==> config.mk <==
export PLATFORM = ihp-sg13g2
export DESIGN_NAME = pc_ir_unit
export DESIGN_NICKNAME = d
export VERILOG_FILES = /design/src/rtl/pc_ir_unit.sv
export SDC_FILE = /design/constraint.sdc
export NUM_CORES = 1
export LEC_CHECK = 0
export BUFFER_PORTS_ARGS = -buffer_cell sg13g2_buf_2
export CORE_UTILIZATION = 30
export CTS_CLUSTER_DIAMETER = 30
export CTS_CLUSTER_SIZE = 6
export DETAILED_ROUTE_END_ITERATION = 8
export PLACE_DENSITY_LB_ADDON = 0.15
export SKIP_LAST_GASP = 1
export SLEW_MARGIN = 10
export SYNTH_ARGS = -nofsm -noshare
export SYNTH_HDL_FRONTEND = slang
export SYNTH_SLANG_ARGS = --single-unit
==> constraint.sdc <==
create_clock -name clk -period 1.9 [get_ports clk]
set_clock_uncertainty 0.05 [all_clocks]
set_input_delay 0.095 -clock clk [delete_from_list [all_inputs] [get_ports clk]]
set_output_delay 0.095 -clock clk [all_outputs]
set_load 0.005 [all_outputs]
==> src/rtl/pc_ir_unit.sv <==
// pc_ir_unit: program counter and instruction register for mycpu.
// Ports: clk, rst_n, ps_in, il_in, a_in, imem_* fetch handshake, pc_out, ins_out, ins_valid_out, busy_out.
module pc_ir_unit #(
    parameter int ADDR_W = 16,
    parameter logic [ADDR_W-1:0] RESET_PC = '0
) (
    input  logic              clk,
    input  logic              rst_n,
    input  logic [1:0]        ps_in,
    input  logic              il_in,
    input  logic [15:0]       a_in,
    input  logic [15:0]       imem_rdata_in,
    input  logic              imem_ack_in,
    output logic              imem_req_out,
    output logic [ADDR_W-1:0] imem_addr_out,
    output logic [ADDR_W-1:0] pc_out,
    output logic [15:0]       ins_out,
    output logic              ins_valid_out,
    output logic              busy_out
);

    typedef enum logic {
        IDLE,
        FETCH
    } state_t;

    state_t            state_q;
    state_t            state_d;
    logic [ADDR_W-1:0] pc_q;
    logic [ADDR_W-1:0] pc_d;
    logic [ADDR_W-1:0] addr_q;
    logic [15:0]       ins_q;
    logic              valid_q;
    logic [5:0]        br_off;

    always_ff @(posedge clk or negedge rst_n) begin
        if (!rst_n) begin
            state_q <= IDLE;
        end else begin
            state_q <= state_d;
        end
    end

    always_comb begin
        state_d = state_q;
        unique case (state_q)
            IDLE:  if (il_in)       state_d = FETCH;
            FETCH: if (imem_ack_in) state_d = IDLE;
            default: state_d = IDLE;
        endcase
    end

    // Branch offset is split across the instruction word.
    assign br_off = {ins_q[8:6], ins_q[2:0]};

    always_comb begin
        pc_d = pc_q;
        if (state_q == IDLE) begin
            unique case (ps_in)
                2'b00: pc_d = pc_q;
                2'b01: pc_d = pc_q + 1'b1;
                2'b10: pc_d = pc_q + {{(ADDR_W-6){br_off[5]}}, br_off};
                2'b11: pc_d = a_in[ADDR_W-1:0];
                default: pc_d = pc_q;
            endcase
        end
    end

    always_ff @(posedge clk or negedge rst_n) begin
        if (!rst_n) begin
            pc_q    <= RESET_PC;
            addr_q  <= '0;
            ins_q   <= 16'h0000;
            valid_q <= 1'b0;
        end else begin
            pc_q    <= pc_d;
            valid_q <= 1'b0;
            if (state_q == IDLE && il_in) begin
                // Fetch uses the PC before this edge's update.
                addr_q <= pc_q;
            end
            if (state_q == FETCH && imem_ack_in) begin
                ins_q   <= imem_rdata_in;
                valid_q <= 1'b1;
            end
        end
    end

    assign imem_req_out  = (state_q == FETCH);
    assign busy_out      = (state_q == FETCH);
    assign imem_addr_out = addr_q;
    assign pc_out        = pc_q;
    assign ins_out       = ins_q;
    assign ins_valid_out = valid_q;

endmodule
==> ihp-sg13g2_excerpts/config.mk <==
# Some lines of ihp-sg13g2/config.mk
# The design's config.mk overrides what is set with ?=.
export DONT_USE_CELLS += \
sg13g2_lgcp_1 \
sg13g2_sighold \
sg13g2_slgcp_1 \
sg13g2_dfrbp_2
export MIN_ROUTING_LAYER    ?= Metal2
export MAX_ROUTING_LAYER    ?= Metal5
==> ihp-sg13g2_excerpts/tech.lef <==
# Some lines of ihp-sg13g2/lef/sg13g2_tech.lef
LAYER Metal2
  TYPE ROUTING ;
  DIRECTION VERTICAL ;
  PITCH 0.48 ;
  WIDTH 0.20 ;
END Metal2
LAYER Metal3
  TYPE ROUTING ;
  DIRECTION HORIZONTAL ;
  PITCH 0.42 ;
  WIDTH 0.20 ;
END Metal3
LAYER Metal4
  TYPE ROUTING ;
  DIRECTION VERTICAL ;
  PITCH 0.48 ;
  WIDTH 0.20 ;
END Metal4
LAYER Metal5
  TYPE ROUTING ;
  DIRECTION HORIZONTAL ;
  PITCH 0.42 ;
  WIDTH 0.20 ;
END Metal5
# Some lines of ihp-sg13g2/lef/sg13g2_stdcell.lef
SITE CoreSite
  CLASS CORE ;
  SIZE 0.48 BY 3.78 ;
END CoreSite
==> ihp-sg13g2_excerpts/setRC.tcl <==
# Some lines of ihp-sg13g2/setRC.tcl
# kohm/um and pF/um, for estimates until the routed wires are extracted.
set_layer_rc -layer Metal2 -resistance 2.53519E-03 -capacitance 1.69121E-04
set_layer_rc -layer Metal3 -resistance 1.54329E-03 -capacitance 1.82832E-04
set_layer_rc -layer Metal4 -resistance 6.31424E-04 -capacitance 1.66454E-04
set_layer_rc -layer Metal5 -resistance 6.84051E-04 -capacitance 8.57431E-05
set_wire_rc -signal -resistance 2.07259E-03 -capacitance 1.73072E-04
set_wire_rc -clock -resistance 2.48603E-03 -capacitance 1.44812E-04
==> ihp-sg13g2_excerpts/cells.lib <==
/* Excerpt of the cell library that the flow read, with its values unchanged. It holds, for a
   selection of cell families, the type with the most instances after synthesis (run 1). It also
   covers part of the worst setup path after layout (run 1). Some of that path's arcs have their
   delay table, in full. Further tables are examples, with their first few index points only.
   Everything else is left out. */
/* ihp-sg13g2/lib/sg13g2_stdcell_typ_1p20V_25C.lib */
library (sg13g2_stdcell_typ_1p20V_25C) {
  delay_model : table_lookup;
  capacitive_load_unit (1,pf);
  leakage_power_unit : "1pW";
  time_unit : "1ns";
  voltage_unit : "1V";
  nom_temperature : 25;
  nom_voltage : 1.2;
  operating_conditions (sg13g2_stdcell_typ_1p20V_25C) {
    process : 1;
    temperature : 25;
    voltage : 1.2;
  }
  power_lut_template (POWER_7x7ds1) {
    variable_1 : input_transition_time;
    variable_2 : total_output_net_capacitance;
  }
  lu_table_template (TIMING_DELAY_7x7ds1) {
    variable_1 : input_net_transition;
    variable_2 : total_output_net_capacitance;
  }
  power_lut_template (passive_POWER_7x1ds1) {
    variable_1 : input_transition_time;
  }
  cell (sg13g2_buf_2) {
    area : 9.072;
    pin (X) {
      direction : "output";
      function : "A";
      timing () {
        related_pin : "A";
        timing_sense : positive_unate;
        timing_type : combinational;
        cell_rise (TIMING_DELAY_7x7ds1) {
          index_1 ("0.0186, 0.0966, 0.174, 0.3294, 0.6408, 1.263, 2.5074");
          index_2 ("0.001, 0.0468, 0.078, 0.1296, 0.216, 0.36, 0.6");
          values ( \
            "0.0560683, 0.126202, 0.169967, 0.241918, 0.362315, 0.562233, 0.895548", \
            "0.0935084, 0.164723, 0.20844, 0.280341, 0.400506, 0.601202, 0.934418", \
            "0.117733, 0.190429, 0.234213, 0.306203, 0.42641, 0.626761, 0.960431", \
            "0.152792, 0.229717, 0.272788, 0.344359, 0.46425, 0.664215, 0.997503", \
            "0.200937, 0.287749, 0.330368, 0.401223, 0.520785, 0.719891, 1.05289", \
            "0.26609, 0.368462, 0.411913, 0.48229, 0.601108, 0.800279, 1.13212", \
            "0.354724, 0.48041, 0.528316, 0.600564, 0.719995, 0.917843, 1.24889" \
          );
        }
      }
    }
    pin (A) {
      direction : "input";
      capacitance : 0.00261926;
    }
  }
  cell (sg13g2_dfrbpq_1) {
    area : 48.9888;
    cell_leakage_power : 510.516;
    pin (Q) {
      direction : "output";
      function : "IQ";
    }
    pin (CLK) {
      direction : "input";
      capacitance : 0.00276968;
      internal_power () {
        rise_power (passive_POWER_7x1ds1) {
          index_1 ("0.0186, 0.0966, 0.174");
          values ( \
            "0.0110468, 0.0106605, 0.0106869" \
          );
        }
      }
    }
    pin (D) {
      direction : "input";
      capacitance : 0.00141962;
    }
    pin (RESET_B) {
      direction : "input";
      capacitance : 0.00508666;
    }
    ff (IQ,IQN) {
      clear : "RESET_B'";
      clocked_on : "CLK";
      next_state : "D";
    }
  }
  cell (sg13g2_inv_4) {
    area : 10.8864;
    pin (Y) {
      direction : "output";
      function : "!(A)";
      timing () {
        related_pin : "A";
        timing_sense : negative_unate;
        timing_type : combinational;
        cell_rise (TIMING_DELAY_7x7ds1) {
          index_1 ("0.0186, 0.0966, 0.174, 0.3294, 0.6408, 1.263, 2.5074");
          index_2 ("0.001, 0.0936, 0.156, 0.2592, 0.432, 0.72, 1.2");
          values ( \
            "0.01671, 0.0844096, 0.127816, 0.19952, 0.319393, 0.519524, 0.852236", \
            "0.031066, 0.126824, 0.17191, 0.243966, 0.363921, 0.563875, 0.897199", \
            "0.0379709, 0.16034, 0.210845, 0.285806, 0.406411, 0.6062, 0.939507", \
            "0.0459545, 0.212193, 0.275806, 0.363018, 0.491678, 0.694287, 1.02737", \
            "0.0547583, 0.287164, 0.373185, 0.487323, 0.642389, 0.864387, 1.20605", \
            "0.0626853, 0.384039, 0.507319, 0.662527, 0.868879, 1.14411, 1.53181", \
            "0.0663318, 0.503964, 0.678712, 0.903827, 1.19042, 1.56368, 2.05668" \
          );
        }
      }
    }
    pin (A) {
      direction : "input";
      capacitance : 0.0112211;
    }
  }
  cell (sg13g2_mux2_1) {
    area : 18.144;
    cell_leakage_power : 246.339;
    pin (X) {
      direction : "output";
      function : "(!S*A0)+(S*A1)";
      internal_power () {
        related_pin : "S";
        rise_power (POWER_7x7ds1) {
          index_1 ("0.0186, 0.0966");
          index_2 ("0.001, 0.0234, 0.039");
          values ( \
            "0.00907677, 0.00945737, 0.00948487", \
            "0.00898543, 0.00934673, 0.00940513" \
          );
        }
      }
    }
    pin (A0) {
      direction : "input";
      capacitance : 0.00278055;
    }
    pin (A1) {
      direction : "input";
      capacitance : 0.00288461;
    }
    pin (S) {
      direction : "input";
      capacitance : 0.00505031;
    }
  }
  cell (sg13g2_nand2_1) {
    area : 7.2576;
    cell_leakage_power : 81.2456;
    pin (Y) {
      direction : "output";
      function : "!(A*B)";
    }
    pin (A) {
      direction : "input";
      capacitance : 0.00288593;
    }
    pin (B) {
      direction : "input";
      capacitance : 0.00297812;
    }
  }
  cell (sg13g2_nand3_1) {
    area : 9.072;
    pin (Y) {
      direction : "output";
      function : "!(A*B*C)";
      timing () {
        related_pin : "B";
        timing_sense : negative_unate;
        timing_type : combinational;
        cell_rise (TIMING_DELAY_7x7ds1) {
          index_1 ("0.0186, 0.0966, 0.174, 0.3294, 0.6408, 1.263, 2.5074");
          index_2 ("0.001, 0.0234, 0.039, 0.0648, 0.108, 0.18, 0.3");
          values ( \
            "0.0295372, 0.0930953, 0.136422, 0.208544, 0.327595, 0.527243, 0.85908", \
            "0.057047, 0.136423, 0.18092, 0.252667, 0.372284, 0.571684, 0.903882", \
            "0.0721303, 0.171405, 0.220565, 0.294749, 0.414805, 0.614123, 0.946171", \
            "0.0919035, 0.226326, 0.287454, 0.373062, 0.500542, 0.702267, 1.03455", \
            "0.116275, 0.306293, 0.388494, 0.499949, 0.652717, 0.873069, 1.21365", \
            "0.142293, 0.409546, 0.527117, 0.676919, 0.880621, 1.15463, 1.53984", \
            "0.164137, 0.535143, 0.703779, 0.922972, 1.20536, 1.57533, 2.06682" \
          );
        }
      }
    }
    pin (A) {
      direction : "input";
      capacitance : 0.00287977;
    }
    pin (B) {
      direction : "input";
      capacitance : 0.00300949;
    }
    pin (C) {
      direction : "input";
      capacitance : 0.00297917;
    }
  }
  cell (sg13g2_o21ai_1) {
    area : 9.072;
    cell_leakage_power : 126.64;
    pin (Y) {
      direction : "output";
      function : "!((A1+A2)*B1)";
    }
    pin (A1) {
      direction : "input";
      capacitance : 0.00337155;
    }
    pin (A2) {
      direction : "input";
      capacitance : 0.0033406;
    }
    pin (B1) {
      direction : "input";
      capacitance : 0.00320963;
    }
  }
}
Use of the excerpt's cells after synthesis (run 1)
- instances and area (cell ; number ; area (µm²)):
    dfrbpq_1 ; 50 ; 2449.4
    mux2_1 ; 33 ; 598.8
    nand2_1 ; 31 ; 225.0
    o21ai_1 ; 29 ; 263.1
    nand3_1 ; 22 ; 199.6
    inv_4 ; 1 ; 10.9
    buf_2 ; 1 ; 9.1
    types not in the excerpt (31) ; 166 ; 1866.6
    total ; 333 ; 5622.4

Worst setup path after layout (run 1), arc by arc
Loads are pin plus wire capacitance. Wire resistance can move a delay away from a plain table lookup.
- kind: register to register
- launch clock arrival: 0.2368 ns
- arcs (cell ; arc ; edges ; wire delay to the input (ns) ; slew at the input (ns) ; output load (pF) ; arc delay (ns) ; arrival at the output (ns)):
    dfrbpq_1 ; CLK->Q ; rise->fall ; 0.0000 ; 0.0538 ; 0.0337 ; 0.2488 ; 0.4856
    inv_4 ; A->Y ; fall->rise ; 0.0004 ; 0.1086 ; 0.0120 ; 0.0440 ; 0.5300
    a221oi_1 ; A1->Y ; rise->fall ; 0.0001 ; 0.0346 ; 0.0088 ; 0.0937 ; 0.6238
    a221oi_1 ; A1->Y ; fall->rise ; 0.0001 ; 0.0956 ; 0.0165 ; 0.2752 ; 0.8992
    nor2_2 ; B->Y ; rise->fall ; 0.0002 ; 0.2637 ; 0.0074 ; 0.0781 ; 0.9774
    a221oi_1 ; A1->Y ; fall->rise ; 0.0000 ; 0.0572 ; 0.0039 ; 0.1469 ; 1.1244
    buf_2 ; A->X ; rise->rise ; 0.0000 ; 0.1193 ; 0.0126 ; 0.1187 ; 1.2431
    buf_1 ; A->X ; rise->rise ; 0.0003 ; 0.0399 ; 0.0418 ; 0.1756 ; 1.4189
    mux2_2 ; S->X ; rise->fall ; 0.0007 ; 0.1752 ; 0.0071 ; 0.2253 ; 1.6449
    or3_1 ; C->X ; fall->fall ; 0.0000 ; 0.0431 ; 0.0036 ; 0.1302 ; 1.7752
    nand3_1 ; B->Y ; fall->rise ; 0.0000 ; 0.0356 ; 0.0018 ; 0.0380 ; 1.8132
- arrival time: 1.8132 ns
- required time: 1.9780 ns
- path slack: 0.1648 ns

==> metrics.txt, run 1 <==
# Taps 0; Worst Path Required 1.98 ns; # H-tree levels 3; Crit. End Element flop; crit-path max FO 6; Most used DFF post-synth dfrbpq_1; TritonCTS clock tree done; Most Frequent Cell on Critical Path a221oi_1; die span in y 172 µm; GRT Metal4 Usage 0.154%; vias in the first global route 3,099; clk sinks 50; area occupied by multi-input gates 2710 µm²; slew at the pin with the worst max-slew slack 0.268 ns; Final Hold Fails 0; GRT Metal3 Usage 10.2%; CP Launch Type flop; Worst-path clk slew 0.06 ns; static leakage 718 nW; most frequent cells after synthesis 50 x dfrbpq_1, 33 x mux2_1, 31 x nand2_1; Max VDD drop 3460 µV; reg2reg start ins_out[2]; IO Port Bufs 88; Max Cap Viol 0; Yosys top cell by area dfrbpq_1; Final Critical Period 1.74 ns; Gate Count Post-Synth 333; Die W 172 µm; GRT busiest layer Metal2; hold endpoint pc_out[11]; PD cells 606 nW/µm²; CP max stage delay 0.28 ns; Detailed Route WL 13,600 µm; Pwr Total 4.23 mW; Post-DP HPWL 10,700 µm; type of the worst setup path flop to flop; top-count cell post-synth dfrbpq_1; # diodes 0; 1st-pass router iterations 4; critical-path cell with the highest stage delay a221oi_1; worst reg2reg endpoint pc_out[13]; core area 18,000 µm²; Final Cycle Share 91.3%; Finished Core Util 38.7%; post-layout net count 519; DRC 0; FF/Latch Area 2460 µm²; first-pass GRT wire length 21,300 µm; Critical Path AT 1.81 ns; GRT Overall Usage 6.40%; Hold Crit Class primary input to flop; number of CTS-inserted buffers 9; Via Count 2,894; gpl congestion 0.505; share of cells above drive strength 1 24.7%; GRT Residual Overflow 0; crit-path leading delay family compound AO/OA/AOI/OAI gates; Cell variety after synth 38; initial core utilization 31.2%; final hold slack 0.0197 ns; mapped cell area 5620 µm²; WHS Path Cells 3; status finished, final reports clean; Finish-stage setup viols 0; Via density 5.97; yosys warns 1; clk root buf buf_4; row count 35; Clk Latency, worst-skew pair 0.24 ns; worst hold path startpoint a_in[11]; reg2reg setup slack 0.16 ns; Final Slew Violations 0; critical path, cell by cell inv_4, a221oi_1, a221oi_1, nor2_2, a221oi_1, buf_2, buf_1, mux2_2, or3_1, nand3_1; Metal2 usage 15.8%; Longest Clk Path Bufs 2; Max Clock Freq 0.576 GHz; Synth area leaders dfrbpq_1 44%, mux2_1 11%, o21ai_1 4.7%; Area growth syn-to-layout 24.2%; max-fanout violation count 0; post-synthesis sequential area ratio 43.6%; num ports 89; largest net degree at the start of global routing 9; WP buf/inv 3; initial antenna violation count 0; synthesized area per cell 16.9 µm²; Mapped Nets 371; die area 29,600 µm²; R2R depth 10; Routed Antenna Nets 0; Yosys top cell area share 43.6%; Yosys reg bits 50; average routed wire per standard cell 28.1 µm; Slew HR 89.3%; number of DRC markers in iteration 0 133; fillers 1,196
-- cell usage in the layout (no fill, tap or decap) --
| cell | instances |
|---|---|
| nand2b_1 | 4 |
| and3_1 | 2 |
| inv_2 | 1 |
| inv_4 | 1 |
| nand2_1 | 31 |
| nor3_2 | 2 |
| and4_1 | 2 |
| buf_4 | 10 |
| buf_1 | 44 |
| o21ai_1 | 29 |
| nand2b_2 | 1 |
| a21oi_2 | 1 |
| inv_1 | 17 |
| mux2_1 | 33 |
| buf_2 | 94 |
| xor2_1 | 2 |
| nor2_1 | 14 |
| nand4_1 | 3 |
| a22oi_1 | 12 |
| dfrbpq_1 | 46 |
| dlygate4sd3_1 | 24 |
| nand3_1 | 22 |
| and2_1 | 4 |
| nor3_1 | 7 |
| mux2_2 | 3 |
| a21o_1 | 4 |
| nor4_2 | 1 |
| or3_1 | 5 |
| nor4_1 | 4 |
| a21oi_1 | 20 |
| or2_2 | 1 |
| dfrbpq_2 | 4 |
| nor2b_1 | 7 |
| a221oi_1 | 10 |
| xnor2_1 | 5 |
| nand3b_1 | 6 |
| or2_1 | 8 |
| nor2_2 | 1 |
-- per-layer routing --
layer / up-vias / wire [µm]
Metal1: 1526 / -
Metal2: 1333 / 7260
Metal3: 35 / 6160
Metal4: 0 / 214
Metal5: - / 0
-- kinds of logic after synthesis --
kind of cell / count (synthesis) / synth area share [%]
mux: 36 / 11.7
compound gates: 76 / 14.0
xor+xnor: 7 / 1.81
flops: 50 / 43.6
simple gates: 125 / 20.6
buf+inv: 39 / 8.33
-- area by class of cell --
| class | count | share of cell area [%] |
|---|---|---|
| sequential | 50 | 35.2 |
| clock inverter | 6 | 0.468 |
| clock buffer | 9 | 1.87 |
| timing repair buffer | 163 | 22.6 |
| multi-input combinational | 244 | 38.7 |
| inverter | 13 | 1.12 |
-- timing repair --
item / CTS / global route
hold buffers: 23 / 1
endpoints found under the hold margin: 23 / 1
gates resized for setup: 0 / 4
endpoints found under the setup margin: 0 / 10
setup buffers: 0 / 3
-- registers in the layout, indices dropped and copies added, names as in the netlist --
| register | count |
|---|---|
| busy_out | 1 |
| imem_addr_out | 16 |
| ins_out | 16 |
| ins_valid_out | 1 |
| pc_out | 16 |
-- power breakdown --
group	switching, mW	total, mW	internal, mW
clock	0.261	0.447	0.185
sequential	0.256	2.20	1.95
combinational	0.775	1.58	0.805
total	1.29	4.23	2.94
-- worst max path at each step --
stage,startpoint,end,cells after the start,slack [ns]
3_3_place_gp,pc_out[0],pc_out[13],9,0.09
2_1_floorplan,pc_out[0],pc_out[8],12,0.30
6_report,ins_out[2],pc_out[13],10,0.16
5_1_grt,pc_out[0],pc_out[15],10,-0.003
3_5_place_dp,ins_out[1],pc_out[13],9,0.06
4_1_cts,ins_out[1],pc_out[12],9,0.03
-- worst reg2reg max path: cells and delay by family (launching register included) --
family / cells / stage delay, ns
DFF: 1 / 0.25
and+or+nand+nor: 3 / 0.25
AOI/OAI and AO/OA: 3 / 0.52
muxes: 1 / 0.23
buffers and inverters: 3 / 0.34
-- through the flow --
stage / cells / cell area [µm²] / setup TNS [ns] / worst slack (ns)
after floorplan: 333 / 5620 / 0 / 0.301
after global placement: 444 / 6400 / 0 / 0.0931
after detailed placement: 444 / 6400 / 0 / 0.0562
after CTS: 482 / 6940 / 0 / 0.0305
after global routing: 485 / 6980 / -0.00875 / -0.00338
final: 485 / 6980 / 0 / 0.165
Power figures use the tool's default switching activity.
==> inputs of run 2 (changes only) <==
==> constraint.sdc (replaced) <==
create_clock -name clk -period 1.9 [get_ports clk]
set_clock_uncertainty 0.05 [all_clocks]
set_input_delay 0.38 -clock clk [delete_from_list [all_inputs] [get_ports clk]]
set_output_delay 0.38 -clock clk [all_outputs]
set_load 0.005 [all_outputs]
==> metrics.txt, run 2 (same netlist as run 1, synthesis figures left out) <==
status finished, final reports clean (unchanged); average routed wire per standard cell 28.1 µm (about the same); row count 35 (unchanged); Worst Path Required 1.97 ns (was 1.98 ns); area occupied by multi-input gates 2710 µm² (unchanged); Clk Latency, worst-skew pair 0.24 ns (about the same); PD cells 632 nW/µm² (was 606 nW/µm²); post_cts resized 0 (unchanged); clk root buf buf_4 (unchanged); Max VDD drop 6840 µV (was 3460 µV); FF/Latch Area 2450 µm² (was 2460 µm²); num ports 89 (unchanged); die area 29,600 µm² (unchanged); worst hold path startpoint imem_addr_out[11] (was a_in[11]); commonest cells after routing, fill and taps aside 91 x buf_2, 59 x buf_1, 50 x dfrbpq_1, 33 x mux2_1, 31 x nand2_1 (was 94 x buf_2, 46 x dfrbpq_1, 44 x buf_1, 33 x mux2_1, 31 x nand2_1); GRT Residual Overflow 0 (unchanged); Via Count 2,831 (was 2,894); die span in y 172 µm (unchanged); Crit. End Element flop (unchanged); Die W 172 µm (unchanged); Setup WS pre-CTS -0.00653 ns (was 0.0562 ns); GRT Overall Usage 6.18% (was 6.40%); Slew HR 88.6% (was 89.3%); Hold Crit Class flop to flop (was primary input to flop); number of DRC markers in iteration 0 130 (was 133); number of CTS-inserted buffers 9 (unchanged); Critical Path AT 1.79 ns (was 1.81 ns); initial antenna violation count 0 (unchanged); type of the worst setup path flop to flop (unchanged); reg2reg start pc_out[0] (was ins_out[2]); DRC 0 (unchanged); post-route setup slack 0.180 ns (was 0.165 ns); 1st-pass router iterations 4 (unchanged); IO Port Bufs 88 (unchanged); gpl congestion 0.489 (was 0.505); R2R depth 10 (unchanged); Final Slew Violations 0 (unchanged); Routed Antenna Nets 0 (unchanged); Finished Core Util 37.1% (was 38.7%); # Taps 0 (unchanged); # diodes 0 (unchanged); CP Launch Type flop (unchanged); static leakage 735 nW (was 718 nW); fin cells 474 (was 485); Cells after DPL 457 (was 444); Metal4 Wirelength 30 µm (was 214 µm); worst reg2reg endpoint pc_out[13] (unchanged); Detailed Route WL 13,300 µm (was 13,600 µm); core area 18,000 µm² (unchanged); hold_buf cts 0 (was 23); Metal2 Routed Length 7260 µm (about the same); Post-DP HPWL 10,900 µm (was 10,700 µm); Max Cap Viol 0 (unchanged); hold endpoint imem_addr_out[11] (was pc_out[11]); reg2reg setup slack 0.18 ns (was 0.16 ns); Final Hold Fails 0 (unchanged); Finish-stage setup viols 0 (unchanged); RSZ-0062 raised after global routing false; # H-tree levels 3 (unchanged); Final Cycle Share 90.5% (was 91.3%); post-layout net count 508 (was 519); Final Critical Period 1.72 ns (was 1.74 ns); vias in the first global route 2,917 (was 3,099); WHS Path Cells 2 (was 3); Worst-path clk slew 0.05 ns (was 0.06 ns); most common cell after layout, fill and taps aside buf_2 (unchanged); clk sinks 50 (unchanged); initial core utilization 31.2% (unchanged); Via density 5.97 (about the same); Longest Clk Path Bufs 2 (unchanged); DR WL Metal3 6040 µm (was 6160 µm); Area growth syn-to-layout 18.9% (was 24.2%); max-fanout violation count 0 (unchanged); slew at the pin with the worst max-slew slack 0.285 ns (was 0.268 ns); TritonCTS clock tree done (unchanged); crit-path max FO 8 (was 6); post-CTS setup buffer count 0 (unchanged); Max Clock Freq 0.582 GHz (was 0.576 GHz); largest net degree at the start of global routing 9 (unchanged); share of cells above drive strength 1 24.1% (was 24.7%); first-pass GRT wire length 20,200 µm (was 21,300 µm); fillers 1,196 (unchanged)
## run 2: changes by cell type in the layout (fill, tap and decap cells not counted), sizes merged
| cell | before | now |
|---|---|---|
| dlygate4sd3 | 24 | 0 |
| buf | 148 | 161 |
## run 2: area by class of cell
class                           count  area share, %
Clock buffer                        9           1.95
Clock inverter                      6          0.488
Inverter                           13           1.17
Multi-Input combinational cell    244           40.5
Sequential cell                    50           36.6
Timing Repair Buffer              152           19.3
## run 2: where the power goes
group	switching (mW)	internal [mW]
Clock	0.255	0.185
Sequential	0.243	1.94
Combinational	0.791	0.810
## run 2: stage by stage
stage	area [µm²]	hold WS (ns)	power (mW)	TNS, ns
6_report	6690	0.238	4.23	0
5_1_grt	6690	0.230	4.52	0
4_1_cts	6670	0.241	4.27	0
3_5_place_dp	6510	0.227	3.82	-0.00653
3_3_place_gp	6510	0.222	3.81	0
2_1_floorplan	5620	0.220	3.25	0
## run 2: how the worst max path moves through the flow
| stage | endpoint | from | cells after the start |
|---|---|---|---|
| 2_1_floorplan | pc_out[8] | ps_in[0] | 13 |
| 3_3_place_gp | pc_out[12] | ps_in[1] | 11 |
| 3_5_place_dp | pc_out[13] | ps_in[1] | 11 |
| 4_1_cts | pc_out[13] | ins_out[1] | 10 |
| 5_1_grt | pc_out[8] | ins_out[1] | 10 |
| 6_report | pc_out[13] | pc_out[0] | 10 |
## run 2: metal layers
metal	up-vias	part of all wire (%)	GRT usage [%]
Metal1	1516	-	-
Metal2	1307	54	15.3
Metal3	8	45	9.93
Metal4	0	0.23	0
Metal5	-	0	0
## run 2: critical path: stages (launching register included)
cell and delay [ns]:
dfrbpq_1 0.25, a21oi_2 0.12, a221oi_1 0.07, a221oi_1 0.29, nor2_2 0.08, a221oi_1 0.17
buf_2 0.13, buf_8 0.09, mux2_2 0.18, or3_1 0.13, nand3_1 0.04
==> inputs of run 3 (changes only) <==
Settings changed: BUFFER_PORTS_ARGS -buffer_cell sg13g2_buf_2 to unset, DONT_BUFFER_PORTS set to 1, SLEW_MARGIN 10 to 15.
Clock period 1.9 ns to 1.8 ns, I/O delays scaled along.
==> metrics.txt, run 3 (same netlist as run 1, synthesis figures left out) <==
TritonCTS clock tree done (unchanged); Pwr Total 4.17 mW (was 4.23 mW); Post-DP Area 5600 µm² (was 6510 µm²); Detailed Route WL 12,800 µm (was 13,300 µm); 1st-pass router iterations 4 (unchanged); Via density 6.84 (was 5.97); Cells after DPL 357 (was 457); clk sinks 50 (unchanged); Post-DP HPWL 10,100 µm (was 10,900 µm); num ports 89 (unchanged); Final Slew Violations 0 (unchanged); Slew HR 82.7% (was 88.6%); DRC 0 (unchanged); Final Hold Fails 0 (unchanged); Routed Antenna Nets 0 (unchanged); post-route setup slack 0.141 ns (was 0.180 ns); number of CTS-inserted buffers 9 (unchanged); Area growth syn-to-layout 2.94% (was 18.9%); die area 29,600 µm² (unchanged); GRT Overall Usage 5.97% (was 6.18%); Final Cycle Share 92.1% (was 90.5%); share of cells above drive strength 1 8.04% (was 24.1%); Worst Path Required 1.87 ns (was 1.97 ns); Max Clock Freq 0.603 GHz (was 0.582 GHz); reg2reg setup slack 0.14 ns (was 0.18 ns); status finished, final reports clean (unchanged); Final Critical Period 1.66 ns (was 1.72 ns); die span in y 172 µm (unchanged); core area 18,000 µm² (unchanged); final hold slack 0.151 ns (was 0.238 ns); Critical Path AT 1.73 ns (was 1.79 ns); Clk Latency, worst-skew pair 0.24 ns (about the same); Max VDD drop 3580 µV (was 6840 µV); CP Launch Type flop (unchanged); net switching power 1.30 mW (was 1.29 mW); Finish-stage setup viols 0 (unchanged); GRT Residual Overflow 0 (unchanged); commonest cells after routing, fill and taps aside 47 x dfrbpq_1, 45 x buf_1, 33 x mux2_1, 31 x nand2_1, 29 x o21ai_1 (was 91 x buf_2, 59 x buf_1, 50 x dfrbpq_1, 33 x mux2_1, 31 x nand2_1); Via Count 2,551 (was 2,831); type of the worst setup path flop to flop (unchanged); vias in the first global route 2,627 (was 2,917); Internal 2.87 mW (was 2.94 mW); post-route cell area 5790 µm² (was 6690 µm²); Fin Setup TNS 0 ns (unchanged); initial core utilization 31.2% (unchanged); IO Port Bufs 0 (was 88); Crit. End Element flop (unchanged); PD cells 720 nW/µm² (was 632 nW/µm²); RSZ-0062 raised after global routing false (unchanged); Gate power share 32.2% (was 37.9%); post-layout net count 407 (was 508); Die W 172 µm (unchanged); most common cell after layout, fill and taps aside dfrbpq_1 (was buf_2); fin cells 373 (was 474); Setup WS pre-CTS 0.0136 ns (was -0.00653 ns); clk root buf buf_4 (unchanged); first-pass GRT wire length 19,300 µm (was 20,200 µm); initial antenna violation count 0 (unchanged); # H-tree levels 3 (unchanged); Finished Core Util 32.1% (was 37.1%); clock share of power 11.3% (was 10.4%); Hold Crit Class primary input to flop (was flop to flop); # Taps 0 (unchanged); Worst-path clk slew 0.05 ns (about the same); average routed wire per standard cell 34.4 µm (was 28.1 µm); Longest Clk Path Bufs 2 (unchanged); row count 35 (unchanged); slew at the pin with the worst max-slew slack 0.433 ns (was 0.285 ns); sequential share of power 56.6% (was 51.7%); # diodes 0 (unchanged); largest net degree at the start of global routing 51 (was 9); number of DRC markers in iteration 0 147 (was 130); static leakage 783 nW (was 735 nW); Max Cap Viol 0 (unchanged); hold_buf cts 0 (unchanged); gpl congestion 0.502 (was 0.489); Switching Share 31.1% (was 30.5%); crit-path max FO 8 (unchanged); max-fanout violation count 0 (unchanged)
[run 3: worst paths after layout]
path | from | end | depth (start not counted)
worst max register to register | pc_out[0] | pc_out[13] | 9
worst min register to register | imem_addr_out[1] | imem_addr_out[1] | 2
worst min-delay path | imem_ack_in | busy_out | 1
min in group asynchronous | rst_n | ins_out[14] | 0
worst max-delay path | pc_out[0] | pc_out[13] | 9
max in group asynchronous | rst_n | busy_out | 0
[run 3: layout make-up]
type                       instances  area [µm²]
sequential                        50        2450
clock buffer                       9         131
multi-input combinational        244        2710
fill                            1221       12200
timing repair buffer              51         386
clock inverter                     6        32.7
inverter                          13        78.0
[run 3: critical path, stage by stage (launching register included)]
cell,delay [ns]
dfrbpq_2,0.22
a21oi_2,0.10
a221oi_1,0.07
a221oi_1,0.27
nor2_2,0.07
a221oi_1,0.20
buf_4,0.19
mux2_2,0.19
or3_1,0.13
nand3_1,0.04
[run 3: repair_timing]
| item | CTS | global route |
|---|---|---|
| setup endpoints to repair | 0 | 11 |
| setup buffers | 0 | 1 |
| gates resized for setup | 0 | 6 |
| endpoints found under the hold margin | 0 | 0 |
[run 3: routing by layer]
layer / up-vias / share of wire [%] / routed length (µm) / global-route usage (%)
Metal5: - / 0 / 0 / 0
Metal4: 0 / 1.5 / 199 / 0.0769
Metal3: 42 / 46 / 5930 / 9.82
Metal2: 1194 / 52 / 6710 / 14.5
Metal1: 1315 / - / - / -
[run 3: power by group through the flow]
| stage | logic (mW) | clock network [mW] | registers [mW] |
|---|---|---|---|
| floorplan | 1.15 | 0 | 2.28 |
| finish | 1.34 | 0.470 | 2.36 |
| global placement | 1.32 | 0 | 2.40 |
| global route | 1.51 | 0.532 | 2.42 |
| CTS | 1.33 | 0.491 | 2.38 |
| detailed placement | 1.33 | 0 | 2.40 |
